$ cat src/rtl/periph_bus_ctrl.sv
// Two-master, four-device peripheral bus controller with round-robin arbitration and a ready timeout.
// Latency: 2 cycles from request to m_done with immediate ready; new requests are accepted only in IDLE.
module periph_bus_ctrl #(
  parameter int DATA_WIDTH = 32,
  parameter int ADDR_WIDTH = 8,
  parameter int TIMEOUT    = 15
) (
  input  logic                    clk,
  input  logic                    rst,
  input  logic [1:0]              m_req,
  input  logic [1:0]              m_we,
  input  logic [2*ADDR_WIDTH-1:0] m_addr,
  input  logic [2*DATA_WIDTH-1:0] m_wdata,
  output logic [1:0]              m_done,
  output logic                    m_err,
  output logic [DATA_WIDTH-1:0]   m_rdata,
  output logic                    busy,
  output logic [ADDR_WIDTH-3:0]   p_addr,
  output logic [DATA_WIDTH-1:0]   p_wdata,
  output logic [3:0]              p_read,
  output logic [3:0]              p_write,
  input  logic [DATA_WIDTH-1:0]   p_rdata,
  input  logic [3:0]              p_ready
);

  typedef enum logic [1:0] {IDLE, ACCESS, DONE} state_e;

  localparam logic [3:0] CNT_LAST = 4'(TIMEOUT - 1);

  state_e                  state_q, state_d;
  logic                    gnt_q, gnt_d;
  logic                    last_q, last_d;
  logic                    we_q, we_d;
  logic [ADDR_WIDTH-1:0]   addr_q, addr_d;
  logic [DATA_WIDTH-1:0]   wdata_q, wdata_d;
  logic [3:0]              cnt_q, cnt_d;
  logic [DATA_WIDTH-1:0]   rdata_q, rdata_d;
  logic                    err_q, err_d;
  logic [1:0]              done_q, done_d;
  logic                    busy_q, busy_d;
  logic [ADDR_WIDTH-3:0]   paddr_q, paddr_d;
  logic [DATA_WIDTH-1:0]   pwdata_q, pwdata_d;
  logic [3:0]              pread_q, pread_d;
  logic [3:0]              pwrite_q, pwrite_d;

  logic [1:0] dev_cur;
  logic [1:0] dev_nxt;
  logic       rdy_sel;

  assign dev_cur = addr_q[ADDR_WIDTH-1 -: 2];
  assign rdy_sel = p_ready[dev_cur];

  always_comb begin
    state_d = state_q;
    gnt_d   = gnt_q;
    last_d  = last_q;
    we_d    = we_q;
    addr_d  = addr_q;
    wdata_d = wdata_q;
    cnt_d   = cnt_q;
    rdata_d = rdata_q;
    err_d   = 1'b0;
    case (state_q)
      IDLE: begin
        if (m_req != 2'b00) begin
          // On a tie the master that did not win last time gets the bus.
          gnt_d   = (m_req == 2'b11) ? ~last_q : m_req[1];
          last_d  = gnt_d;
          we_d    = m_we[gnt_d];
          addr_d  = gnt_d ? m_addr[2*ADDR_WIDTH-1:ADDR_WIDTH] : m_addr[ADDR_WIDTH-1:0];
          wdata_d = gnt_d ? m_wdata[2*DATA_WIDTH-1:DATA_WIDTH] : m_wdata[DATA_WIDTH-1:0];
          cnt_d   = 4'd0;
          state_d = ACCESS;
        end
      end
      ACCESS: begin
        if (rdy_sel) begin
          state_d = DONE;
          if (!we_q) rdata_d = p_rdata;
        end else if (cnt_q == CNT_LAST) begin
          state_d = DONE;
          err_d   = 1'b1;
        end else begin
          cnt_d = cnt_q + 4'd1;
        end
      end
      DONE:    state_d = IDLE;
      default: state_d = IDLE;
    endcase
  end

  // Output registers are loaded from next-state values so every port comes straight off a flop.
  assign dev_nxt = addr_d[ADDR_WIDTH-1 -: 2];

  always_comb begin
    pread_d  = 4'b0000;
    pwrite_d = 4'b0000;
    if (state_d == ACCESS) begin
      if (we_d) pwrite_d = 4'b0001 << dev_nxt;
      else      pread_d  = 4'b0001 << dev_nxt;
    end
    done_d   = (state_d == DONE) ? (2'b01 << gnt_d) : 2'b00;
    busy_d   = (state_d != IDLE);
    paddr_d  = addr_d[ADDR_WIDTH-3:0];
    pwdata_d = wdata_d;
  end

  always_ff @(posedge clk or posedge rst) begin
    if (rst) begin
      state_q  <= IDLE;
      gnt_q    <= 1'b0;
      last_q   <= 1'b1;
      we_q     <= 1'b0;
      addr_q   <= '0;
      wdata_q  <= '0;
      cnt_q    <= 4'd0;
      rdata_q  <= '0;
      err_q    <= 1'b0;
      done_q   <= 2'b00;
      busy_q   <= 1'b0;
      paddr_q  <= '0;
      pwdata_q <= '0;
      pread_q  <= 4'b0000;
      pwrite_q <= 4'b0000;
    end else begin
      state_q  <= state_d;
      gnt_q    <= gnt_d;
      last_q   <= last_d;
      we_q     <= we_d;
      addr_q   <= addr_d;
      wdata_q  <= wdata_d;
      cnt_q    <= cnt_d;
      rdata_q  <= rdata_d;
      err_q    <= err_d;
      done_q   <= done_d;
      busy_q   <= busy_d;
      paddr_q  <= paddr_d;
      pwdata_q <= pwdata_d;
      pread_q  <= pread_d;
      pwrite_q <= pwrite_d;
    end
  end

  assign m_done  = done_q;
  assign m_err   = err_q;
  assign m_rdata = rdata_q;
  assign busy    = busy_q;
  assign p_addr  = paddr_q;
  assign p_wdata = pwdata_q;
  assign p_read  = pread_q;
  assign p_write = pwrite_q;

endmodule

$ cat config.mk
export PLATFORM = asap7
export DESIGN_NAME = periph_bus_ctrl
export DESIGN_NICKNAME = d
export VERILOG_FILES = /design/src/rtl/periph_bus_ctrl.sv
export SDC_FILE = /design/constraint.sdc
export NUM_CORES = 1
export LEC_CHECK = 0
export BUFFER_PORTS_ARGS = -buffer_cell BUFx2_ASAP7_75t_R
export CORE_MARGIN = 1.2
export CORE_UTILIZATION = 46
export CORNER = WC
export DETAILED_ROUTE_END_ITERATION = 16
export PLACE_DENSITY = 0.82
export SYNTH_ARGS = -nofsm -noshare
export SYNTH_HDL_FRONTEND = slang
export SYNTH_SLANG_ARGS = --single-unit
export TNS_END_PERCENT = 5
$ cat constraint.sdc
# times in ps, capacitances in fF
create_clock -name clk -period 580 [get_ports clk]
set_input_delay 58 -clock clk [delete_from_list [all_inputs] [get_ports clk]]
set_output_delay 58 -clock clk [all_outputs]
set_load 1 [all_outputs]
Word level (Yosys, flattened, before mapping)
Index checks and enable logic that the tools add are counted.
{"block": "totals", "regBits": 99, "inputBits": 122, "output_inout_bits": 82, "elab_cells": 67}
{"block": "op_classes", "addsub": 1, "order_cmp": 2, "eq_ne": 8, "shift": 2, "mux": 31, "bitwise_logic": 2, "reduce_logical": 7}
{"cell": "$mux W32", "n": 3}
{"cell": "$mux W4", "n": 7}
{"cell": "$mux W8", "n": 3}
{"cell": "$mux W1", "n": 11}
{"cell": "$mux W2", "n": 4}
{"cell": "$pmux W4 S2", "n": 1}
{"cell": "$ne A2 B2 Y1 const B", "n": 3}
{"cell": "$reduce_bool A2 Y1", "n": 3}
{"cell": "$add A4 B1 Y4 const B", "n": 1}
{"cell": "$eq A2 B1 Y1 const B", "n": 2}
{"cell": "$eq A2 B2 Y1 const B", "n": 2}
{"cell": "$eq A4 B4 Y1 const B", "n": 1}
{"cell": "$pmux W2 S2", "n": 1}
{"cell": "$reduce_and A4 Y1", "n": 1}
{"cell": "$shl A1 B2 Y4 const A", "n": 1}
{"cell": "$lt A2 B3 Y1 const B", "n": 1}
{"cell": "$reduce_and A3 Y1", "n": 1}
{"cell": "$bmux W1 S2", "n": 1}
{"cell": "$logic_not A2 Y1", "n": 1}
{"cell": "$lt A1 B2 Y1 const B", "n": 1}
{"cell": "$not A1 Y1", "n": 2}
{"cell": "$reduce_and A2 Y1", "n": 1}
{"cell": "$shl A1 B1 Y2 const A", "n": 1}

Logic depth before layout (Yosys ltp)
Gate-level depths: netlist (run 1).
{"block": "logic_depth", "depth_word": 8, "depth_mapped": 7, "ltp_nobuf": 6}

Least setup slack after synthesis (run 1)
No wires, ideal clock.
{"block": "synth_path", "kind": "reg2reg", "start": "register addr_q[6]", "end": "register rdata_q[10] (netlist: m_rdata[10])", "setup_time_ps": 34.0, "t_arrival_ps": 389.4, "t_required_ps": 546.0, "path_slack_ps": 156.6, "path_stages_with_launch": 8, "path_buffers": 2, "synth_period_minus_slack_ps": 423.4, "path_cell_list": "DFFASRHQNx1 -> NAND2x1 -> OA211x2 -> OR5x1 -> BUFx6f -> BUFx12f -> NAND2x1 -> OA21x2"}
{"block": "synth_between", "elab_chain_len": 3}
{"item": "start, declared", "line": "34", "rtl": "logic [ADDR_WIDTH-1:0] addr_q, addr_d;"}
{"item": "start signal, assigned", "line": "130", "rtl": "addr_q <= addr_d;"}
{"item": "$bmux W1 S2", "line": "51", "rtl": "assign rdy_sel = p_ready[dev_cur];"}
{"item": "$mux W1 (not written as such)", "line": "51"}
{"item": "$reduce_and A3 Y1 (no source line)"}
{"item": "end signal, assigned", "line": "133", "rtl": "rdata_q <= rdata_d;"}
{"item": "end, declared", "line": "37", "rtl": "logic [DATA_WIDTH-1:0] rdata_q, rdata_d;"}
Every way passes these cells. The select of a mux whose other input is x is not followed.
A chain may end at the register's enable or synchronous reset.

Worst setup path after layout (run 1)
{"block": "layout_path", "start": "register addr_q[6]", "end": "register rdata_q[20] (netlist: m_rdata[20])"}
Same word-level chain as after synthesis.

==> results.md, run 1 <==
- Leak: 869 nW
- PortBufs: 203
- Setup Crit Path Kind: flop to flop
- PD cells: 8220 nW/µm²
- Max Freq: 2010 MHz
- PnR Total Power: 756 µW
- Tot GR Track Use: 9.13%
- Async SR Flop Fraction: 100%
- Final worst path period share: 85.8%
- Final core occ: 63.5%
- Max-cap violation count: 0
- Ports: 204
- CP Capture Type: flop
- WL per Instance: 1.78 µm
- Synth Area per Inst: 0.138 µm²
- Gr ovfl total: 0
- Total Routed Length: 1610 µm
- Synth Warn #: 1
- Crit path required time: 650 ps
- Worst R2R Start: addr_q[6]
- FF+latch count, synth: 93
- M3 WL: 693 µm
- Post-route setup TNS: 0 ps
- Setup-failing EPs final: 0
- DRC: 0
- H-tree depth: 3
- Cell Rows: 44
- Seq/Total Area, Yosys: 51.1%
- Worst setup SP type: flop
- Cells after Synth: 501
- DRT Pass-1 Iters: 4
- First-pass GRT wire length: 2520 µm
- Top post-synthesis cells by count: DFFASRHQNx1, INVx1, AND2x2
- Num Clock Sinks: 93
- Clk slew on worst S/H paths: 47 ps
- Outcome: complete, no violations
- Die area: 215 µm²
- Die Y-Extent: 14.6 µm
- Die X: 14.6 µm
- Diode count: 0
- Vias in the first global route: 5396
- Count of cell types in the netlist: 24
- R2R cell count: 6
- Starting Density: 47.6%
- CP max FO: 64
- Root buffer cell: BUFx4
- Final count of pins violating max slew: 0
- Core area: 145 µm²
- Skew-Pair Late Insertion Delay: 98 ps
- Capturing point of the worst reg2reg path: m_rdata[20]
- Worst setup startpoint: addr_q[6]
- Synth top area cells: DFFASRHQNx1, OA21x2, AND2x2
- Area Overhead vs Synth: 33.4%
- DR vias/cell: 6.04
- DP Wirelength: 1230 µm
- Worst slew pin tran: 227 ps
- Slew margin rel.: 28.9%
- Hold Path Class: input pin to asynchronous set/reset pin
- Post-route ant nets: 0
- Routed M2 length: 535 µm
- Num CTS Buffers: 9
- M4 wire len: 269 µm
- GP Congestion: 0.591
- Synth top area share: 51.1%
- Largest net degree at the start of global routing: 67
- CTS tree: built
- Ys flop type: DFFASRHQNx1
- Cell taking the most area after synthesis: DFFASRHQNx1
- Crit path DAT: 568 ps
- Clk buf depth: 2
- DR top layer: M5
- Peak supply drop: 2.47 mV
- Hold Fails Final Rpt: 0
- Unrepaired setup endpoints after global routing: false
- Area of the multi-input gates: 26.2 µm²
- Crit path time final: 498 ps
- Mapped Area: 69.0 µm²
- Vias: 5464
- Fill count: 712
- Flip-flop and latch area: 35.3 µm²
- Clk_skew: 8.24 ps
- Initial drt markers: 134
- Nets@finish: 933
- Fraction of layout instances using a drive strength above 1: 51.7%
- R2r setup slk: 82 ps
-- state kept, by name, indices dropped and copies added (netlist names), 2 cells and up --
| register | count |
|---|---|
| m_rdata | 32 |
| m_done | 2 |
| p_wdata | 32 |
| state_q | 2 |
| p_addr | 5 |
| cnt_q | 4 |
| p_read | 4 |
| p_write | 4 |
| addr_q | 3 |
-- layout make-up --
| class | instances | share of cell area (%) |
|---|---|---|
| flip-flops and latches | 93 | 38.3 |
| well taps | 88 | 2.79 |
| clock inverters | 7 | 1.19 |
| multi-input cells | 278 | 28.5 |
| repair buffers | 241 | 19.2 |
| clock buffers | 9 | 0.998 |
| inverters | 95 | 4.59 |
| tie cells | 93 | 4.42 |
-- how the worst max path moves through the flow --
stage                        endpoint  cells after the start
after floorplan           m_rdata[10]                      7
after global placement    m_rdata[20]                      6
after detailed placement   m_rdata[0]                      6
after CTS                 m_rdata[20]                      6
after global routing      m_rdata[20]                      6
final                     m_rdata[20]                      6
-- cell usage in the layout (no fill, tap or decap), types with 2 or more instances in the layout --
| master | count |
|---|---|
| NAND2x1 | 37 |
| AND3x1 | 10 |
| AND2x2 | 79 |
| AND4x1 | 2 |
| NOR2x1 | 5 |
| AOI211x1 | 3 |
| BUFx4 | 9 |
| OA211x2 | 8 |
| INVx2 | 2 |
| TIEHIx1 | 93 |
| INVx4 | 2 |
| BUFx3 | 2 |
| OR2x2 | 2 |
| INVx1 | 92 |
| OA21x2 | 73 |
| OR3x1 | 41 |
| BUFx5 | 2 |
| BUFx2 | 237 |
| INVx8 | 4 |
| OAI21x1 | 8 |
| AO21x1 | 7 |
| DFFASRHQNx1 | 93 |
-- metal layers --
layer / vias to the layer above / global-route usage [%]
M3: 433 / 16.5
M7: - / 0
M5: 0 / 4.47
M2: 2856 / 19.4
M4: 100 / 5.06
M6: 0 / 0
M1: 2075 / -
-- critical path, cell delays in order, from the launching register on --
cell	delay [ps]
DFFASRHQNx1	125
NAND2x1	24
OA211x2	64
OR5x1	73
BUFx5	85
NAND2x1	42
OA21x2	38
-- logic make-up after synthesis --
family | after synthesis | share of synthesized area [%]
buf+inv | 129 | 10.8
simple gates | 178 | 22.7
flops | 93 | 51.1
compound gates | 100 | 15.3
other cells | 1 | 0.0634
-- stage by stage --
step | cells | area (µm²) | setup WS [ps] | hold WS, ps
floorplan | 593 | 73.0 | 157 | 72.8
finish | 904 | 92.0 | 82.4 | 8.72
detailed placement | 855 | 87.6 | 101 | 85.0
global route | 904 | 92.0 | 74.6 | 3.49
global placement | 855 | 87.6 | 113 | 83.4
CTS | 904 | 92.0 | 92.1 | 7.14
-- power by group --
part	internal (mW)	total (mW)	switching [mW]
Clock	0.0303	0.0891	0.0588
Sequential	0.252	0.292	0.0392
Combinational	0.202	0.375	0.172
Total	0.485	0.756	0.270
-- what timing repair did --
action | 4_1_cts | 5_1_grt
endpoints found under the hold margin | 33 | 0
setup buffers | 0 | 0
resized for setup | 0 | 0
hold buffers | 33 | 0
(Power assumes the default switching activity.)
==> run 2: changes to the inputs <==
--- a/config.mk
+++ b/config.mk
@@ -10,7 +10,7 @@
 export CORE_UTILIZATION = 46
 export CORNER = WC
 export DETAILED_ROUTE_END_ITERATION = 16
-export PLACE_DENSITY = 0.82
+export PLACE_DENSITY = 0.84
 export SYNTH_ARGS = -nofsm -noshare
 export SYNTH_HDL_FRONTEND = slang
 export SYNTH_SLANG_ARGS = --single-unit
==> results.md, run 2 (synthesized netlist as in run 1, its figures left out) <==
- Most frequent cells in the layout: BUFx2, DFFASRHQNx1, TIEHIx1, INVx1, AND2x2
- Switching share of power: 34.9% (-0.84 points)
- Starting Density: 47.6% (unchanged)
- Post-route setup TNS: 0 ps (unchanged)
- Final hold slack: 8.13 ps (-0.586 ps)
- Clk slew on worst S/H paths: 39 ps (-8 ps)
- Worst setup SP type: flop
- DRT Pass-1 Iters: 2 (-2)
- Ports: 204 (unchanged)
- Outcome: complete, no violations
- Die Y-Extent: 14.6 µm (unchanged)
- Vias in the first global route: 5359 (-0.69%)
- Worst slew pin tran: 264 ps (+36.6 ps)
- Die X: 14.6 µm (unchanged)
- Sequential share of power: 39.1% (+0.5 points)
- Num CTS Buffers: 9 (unchanged)
- Cell Rows: 44 (unchanged)
- Final worst setup slack: 96.8 ps (+14.3 ps)
- WL per Instance: 1.78 µm (about the same)
- Setup-failing EPs final: 0 (unchanged)
- GRT M2 Usage: 19.3% (-0.095 points)
- Cts hold-fix bufs: 32 (-3.0%)
- M4 Use GR: 6.25% (+1.2 points)
- Nets@finish: 932 (-0.11%)
- Hold Path Class: input pin to asynchronous set/reset pin
- H-tree depth: 3 (unchanged)
- DR vias/cell: 6.02 (-0.40%)
- Die area: 215 µm² (unchanged)
- GR peak layer: M2
- Final worst path period share: 83.3% (-2.5 points)
- Clk buf depth: 2 (unchanged)
- Total Routed Length: 1600 µm (-0.25%)
- Largest net degree at the start of global routing: 70 (+4.5%)
- Setup Crit Path Kind: flop to flop
- CP Capture Type: flop
- Clk_skew: 6.41 ps (-1.83 ps)
- Core area: 145 µm² (unchanged)
- Final core occ: 63.1% (-0.35 points)
- CTS tree: built
- Clock share of power: 10.7% (-1.1 points)
- PortBufs: 203 (unchanged)
- Peak supply drop: 2.41 mV (-2.4%)
- Fraction of layout instances using a drive strength above 1: 51.6% (-0.12 points)
- M4 wire len: 279 µm (+3.7%)
- R2R cell count: 6 (unchanged)
- Crit path required time: 648 ps (-2 ps)
- Cts repair resizes: 0 (unchanged)
- CP max FO: 64 (unchanged)
- Crit path DAT: 551 ps (-17 ps)
- Routed M2 length: 547 µm (+2.2%)
- Post-route ant nets: 0 (unchanged)
- Crit path time final: 483 ps (-14.3 ps)
- PD cells: 8170 nW/µm² (-0.56%)
- Hold Fails Final Rpt: 0 (unchanged)
- Max-cap violation count: 0 (unchanged)
- Vias: 5430 (-0.62%)
- Root buffer cell: BUFx4
- Final count of pins violating max slew: 0 (unchanged)
- Diode count: 0 (unchanged)
- Leak: 863 nW (-0.59%)
- Postcts setup bufs: 0 (unchanged)
- DP Wirelength: 1240 µm (+0.43%)
- GP Congestion: 0.581 (-1.7%)
- Part of the power in combinational logic: 50.3% (+0.7 points)
- Gr ovfl total: 0 (unchanged)
- Pre-CTS setup slack: 115 ps (+13.5 ps)
- Slew margin rel.: 17.5% (-11 points)
- PnR Total Power: 748 µW (-1.1%)
- Tot GR Track Use: 9.19% (+0.058 points)
- Sw Pwr: 261 µW (-3.4%)
- DRC: 0 (unchanged)
- Area Overhead vs Synth: 32.7%
- M3 WL: 698 µm (+0.72%)
- Most common cell after layout, fill and taps aside: BUFx2
- Initial drt markers: 123 (-8.2%)
- Skew-Pair Late Insertion Delay: 94 ps (-4 ps)
- First-pass GRT wire length: 2540 µm (+0.75%)
- M3 usage: 16.6% (+0.086 points)
- Pint: 486 µW (+0.18%)
- Unrepaired setup endpoints after global routing: false
- Num Clock Sinks: 93 (unchanged)
- Max Freq: 2070 MHz (+3.0%)
[run 2: layer usage]
layer / vias up / share of wire (%)
M1: 2072 / -
M2: 2848 / 34
M3: 425 / 44
M4: 85 / 17
M5: 0 / 4.8
M6: 0 / 0
M7: - / 0
[run 2: final cells by class]
type	count	area, µm²
well taps	88	2.57
fillers	763	53.5
flip-flops and latches	93	35.3
repair buffers	240	17.6
inverters	95	4.23
multi-input cells	278	26.2
tie cells	93	4.07
clock buffers	10	1.12
clock inverters	5	0.423
[run 2: path summary, 6_finish.rpt]
kind	startpoint	to	slack [ps]
setup / recovery	addr_q[6]	m_rdata[18]	97
hold / removal	rst	m_rdata[27]	8
setup reg to reg	addr_q[6]	m_rdata[18]	97
hold reg to reg	gnt_q	gnt_q	84
max in group asynchronous	rst	p_wdata[13]	373
min in group clk	m_addr[6]	addr_q[6]	9
[run 2: power groups by stage]
stage | clock network, mW | logic, mW | registers, mW
after floorplan | 0 | 0.288 | 0.290
after global placement | 0 | 0.365 | 0.294
after detailed placement | 0 | 0.373 | 0.296
after CTS | 0.0808 | 0.377 | 0.292
after global routing | 0.0854 | 0.398 | 0.296
final | 0.0797 | 0.376 | 0.292
[run 2: stage by stage]
stage                     instance area, µm²  std cells
after floorplan                         73.0        593
after detailed placement                87.7        855
final                                   91.5        902
after global routing                    91.5        902
after global placement                  87.7        855
after CTS                               91.5        902
[run 2: critical path, stage by stage (launching register included)]
cell and delay (ps):
DFFASRHQNx1 122, NAND2x1 22, OA211x2 63, OR5x1 81
BUFx6f 66, NAND2x1 43, OA21x2 39
==> run 3: changes to the inputs <==
==> constraint.sdc (replaced) <==
# times in ps, capacitances in fF
create_clock -name clk -period 400 [get_ports clk]
set_input_delay 40 -clock clk [delete_from_list [all_inputs] [get_ports clk]]
set_output_delay 40 -clock clk [all_outputs]
set_load 1 [all_outputs]
==> results.md, run 3 (synthesized netlist as in run 1, its figures left out) <==
- Outcome: complete, but fails checks
- Failing checks: negative setup slack
- Final worst path period share: 110% (+27 points)
- Hold Startpoint: m_req[0]
- Most common cell after layout, fill and taps aside: BUFx2
- PnR Total Power: 1.12 mW (+49%)
- Slew margin rel.: 41.3% (+24 points)
- Num Clock Sinks: 93 (unchanged)
- DRT Pass-1 Iters: 4 (+2)
- Die Y-Extent: 14.6 µm (unchanged)
- Gr ovfl total: 0 (unchanged)
- Crit path DAT: 507 ps (-44 ps)
- Final hold slack: 15.0 ps (+6.83 ps)
- Root buffer cell: BUFx4
- Max Freq: 2260 MHz (+9.4%)
- M4 wire len: 297 µm (+6.5%)
- Worst slew pin tran: 188 ps (-76.1 ps)
- PD cells: 11700 nW/µm² (+43%)
- Clk slew on worst S/H paths: 41 ps (+2 ps)
- PortBufs: 203 (unchanged)
- Vias in the first global route: 5486 (+2.4%)
- Diode count: 0 (unchanged)
- Final count of pins violating max slew: 0 (unchanged)
- WL per Instance: 1.78 µm (about the same)
- Post-route setup TNS: -983 ps (-983 ps)
- Leak: 931 nW (+7.8%)
- Skew-Pair Late Insertion Delay: 95 ps (about the same)
- Fraction of layout instances using a drive strength above 1: 54.7% (+3.1 points)
- Postcts setup bufs: 0 (unchanged)
- Largest net degree at the start of global routing: 49 (-30%)
- Pre-CTS setup slack: -26.4 ps (-141 ps)
- Max-cap violation count: 0 (unchanged)
- Crit path required time: 465 ps (-183 ps)
- Hold Path Class: input pin to flop
- Routed M2 length: 549 µm (+0.37%)
- Area Overhead vs Synth: 38.8%
- Clk buf depth: 2 (unchanged)
- Peak supply drop: 3.34 mV (+39%)
- Num CTS Buffers: 9 (unchanged)
- Setup Crit Path Kind: flop to flop
- CP Capture Type: flop
- Nets@finish: 982 (+5.4%)
- DP Wirelength: 1270 µm (+2.6%)
- Unrepaired setup endpoints after global routing: true
- CP max FO: 25 (-61%)
- CTS tree: built
- M3 WL: 770 µm (+10%)
- Post-route ant nets: 0 (unchanged)
- Clk_skew: 7.43 ps (+1.02 ps)
- Hold Fails Final Rpt: 0 (unchanged)
- Worst setup SP type: flop
- Tot GR Track Use: 9.27% (+0.078 points)
- Worst setup startpoint: addr_q[6]
- Setup-failing EPs final: 39 (+39)
- Crit path time final: 442 ps (-41.6 ps)
- Cell Rows: 44 (unchanged)
- Die X: 14.6 µm (unchanged)
- Dpl cells: 870 (+1.8%)
- Final worst setup slack: -41.6 ps (-138 ps)
- Total Routed Length: 1690 µm (+5.7%)
- Starting Density: 47.6% (unchanged)
- DRC: 0 (unchanged)
- Most frequent cells in the layout: BUFx2, DFFASRHQNx1, TIEHIx1, INVx1, AND2x2
- DR vias/cell: 5.94 (-1.4%)
- Vias: 5659 (+4.2%)
- First-pass GRT wire length: 2570 µm (+1.1%)
- Die area: 215 µm² (unchanged)
- Initial drt markers: 143 (+16%)
- Core area: 145 µm² (unchanged)
- Worst R2R Start: addr_q[6]
- Ports: 204 (unchanged)
- R2r setup slk: -42 ps (-138 ps)
- GP Congestion: 0.592 (+2.0%)
- Final instance count without filler cells: 953 (+5.7%)
- H-tree depth: 3 (unchanged)
-- run 3: cell count changes in the layout (fill, tap and decap cells not counted), sizes merged --
cell,previous run,this run
INV,100,101
BUF,250,300
-- run 3: worst paths after layout --
kind	end	cells past startpoint
max	m_rdata[29]	6
min	addr_q[6]	4
max reg2reg	m_rdata[29]	6
min reg2reg	gnt_q	1
max in group asynchronous	m_rdata[29]	5
min in group asynchronous	m_rdata[22]	4
-- run 3: through the flow --
stage / util (%) / cell area (µm²)
after detailed placement: 61.5 / 89.1
after global routing: 66.0 / 95.7
final: 66.0 / 95.7
after floorplan: - / 73.0
after CTS: 65.4 / 94.8
after global placement: 61.5 / 89.1
-- run 3: repair_timing --
| action | in CTS | in global routing |
|---|---|---|
| setup endpoints to repair | 74 | 83 |
| pin swaps | 15 | 37 |
| resized for setup | 1 | 1 |
| hold buffers | 54 | 13 |
| endpoints found under the hold margin | 78 | 17 |
-- run 3: worst max-delay path, stage by stage, from the launching register on --
cell and delay [ps]:
DFFASRHQNx1 115, NAND2x1 21, OA211x2 55, OR5x1 92, BUFx6f 53, NAND2x1 31, OA21x2 37
-- run 3: area by class of cell --
cell class / count / area [µm²]
fill: 684 / 49.3
clock inverter: 6 / 0.554
tie: 93 / 4.07
inverter: 95 / 4.23
multi-input combinational: 278 / 26.3
sequential: 93 / 35.3
tap: 88 / 2.57
timing repair buffer: 290 / 21.7
clock buffer: 10 / 1.12
-- run 3: routing by layer --
layer	track usage, %	vias up
M6	0	0
M7	0	-
M4	5.69	89
M2	19.7	2900
M3	17.3	495
M5	3.17	2
M1	-	2173
-- run 3: power by group --
part / internal, mW / total (mW) / switching [mW]
combinational: 0.311 / 0.575 / 0.263
clock: 0.0469 / 0.120 / 0.0734
sequential: 0.366 / 0.420 / 0.0536
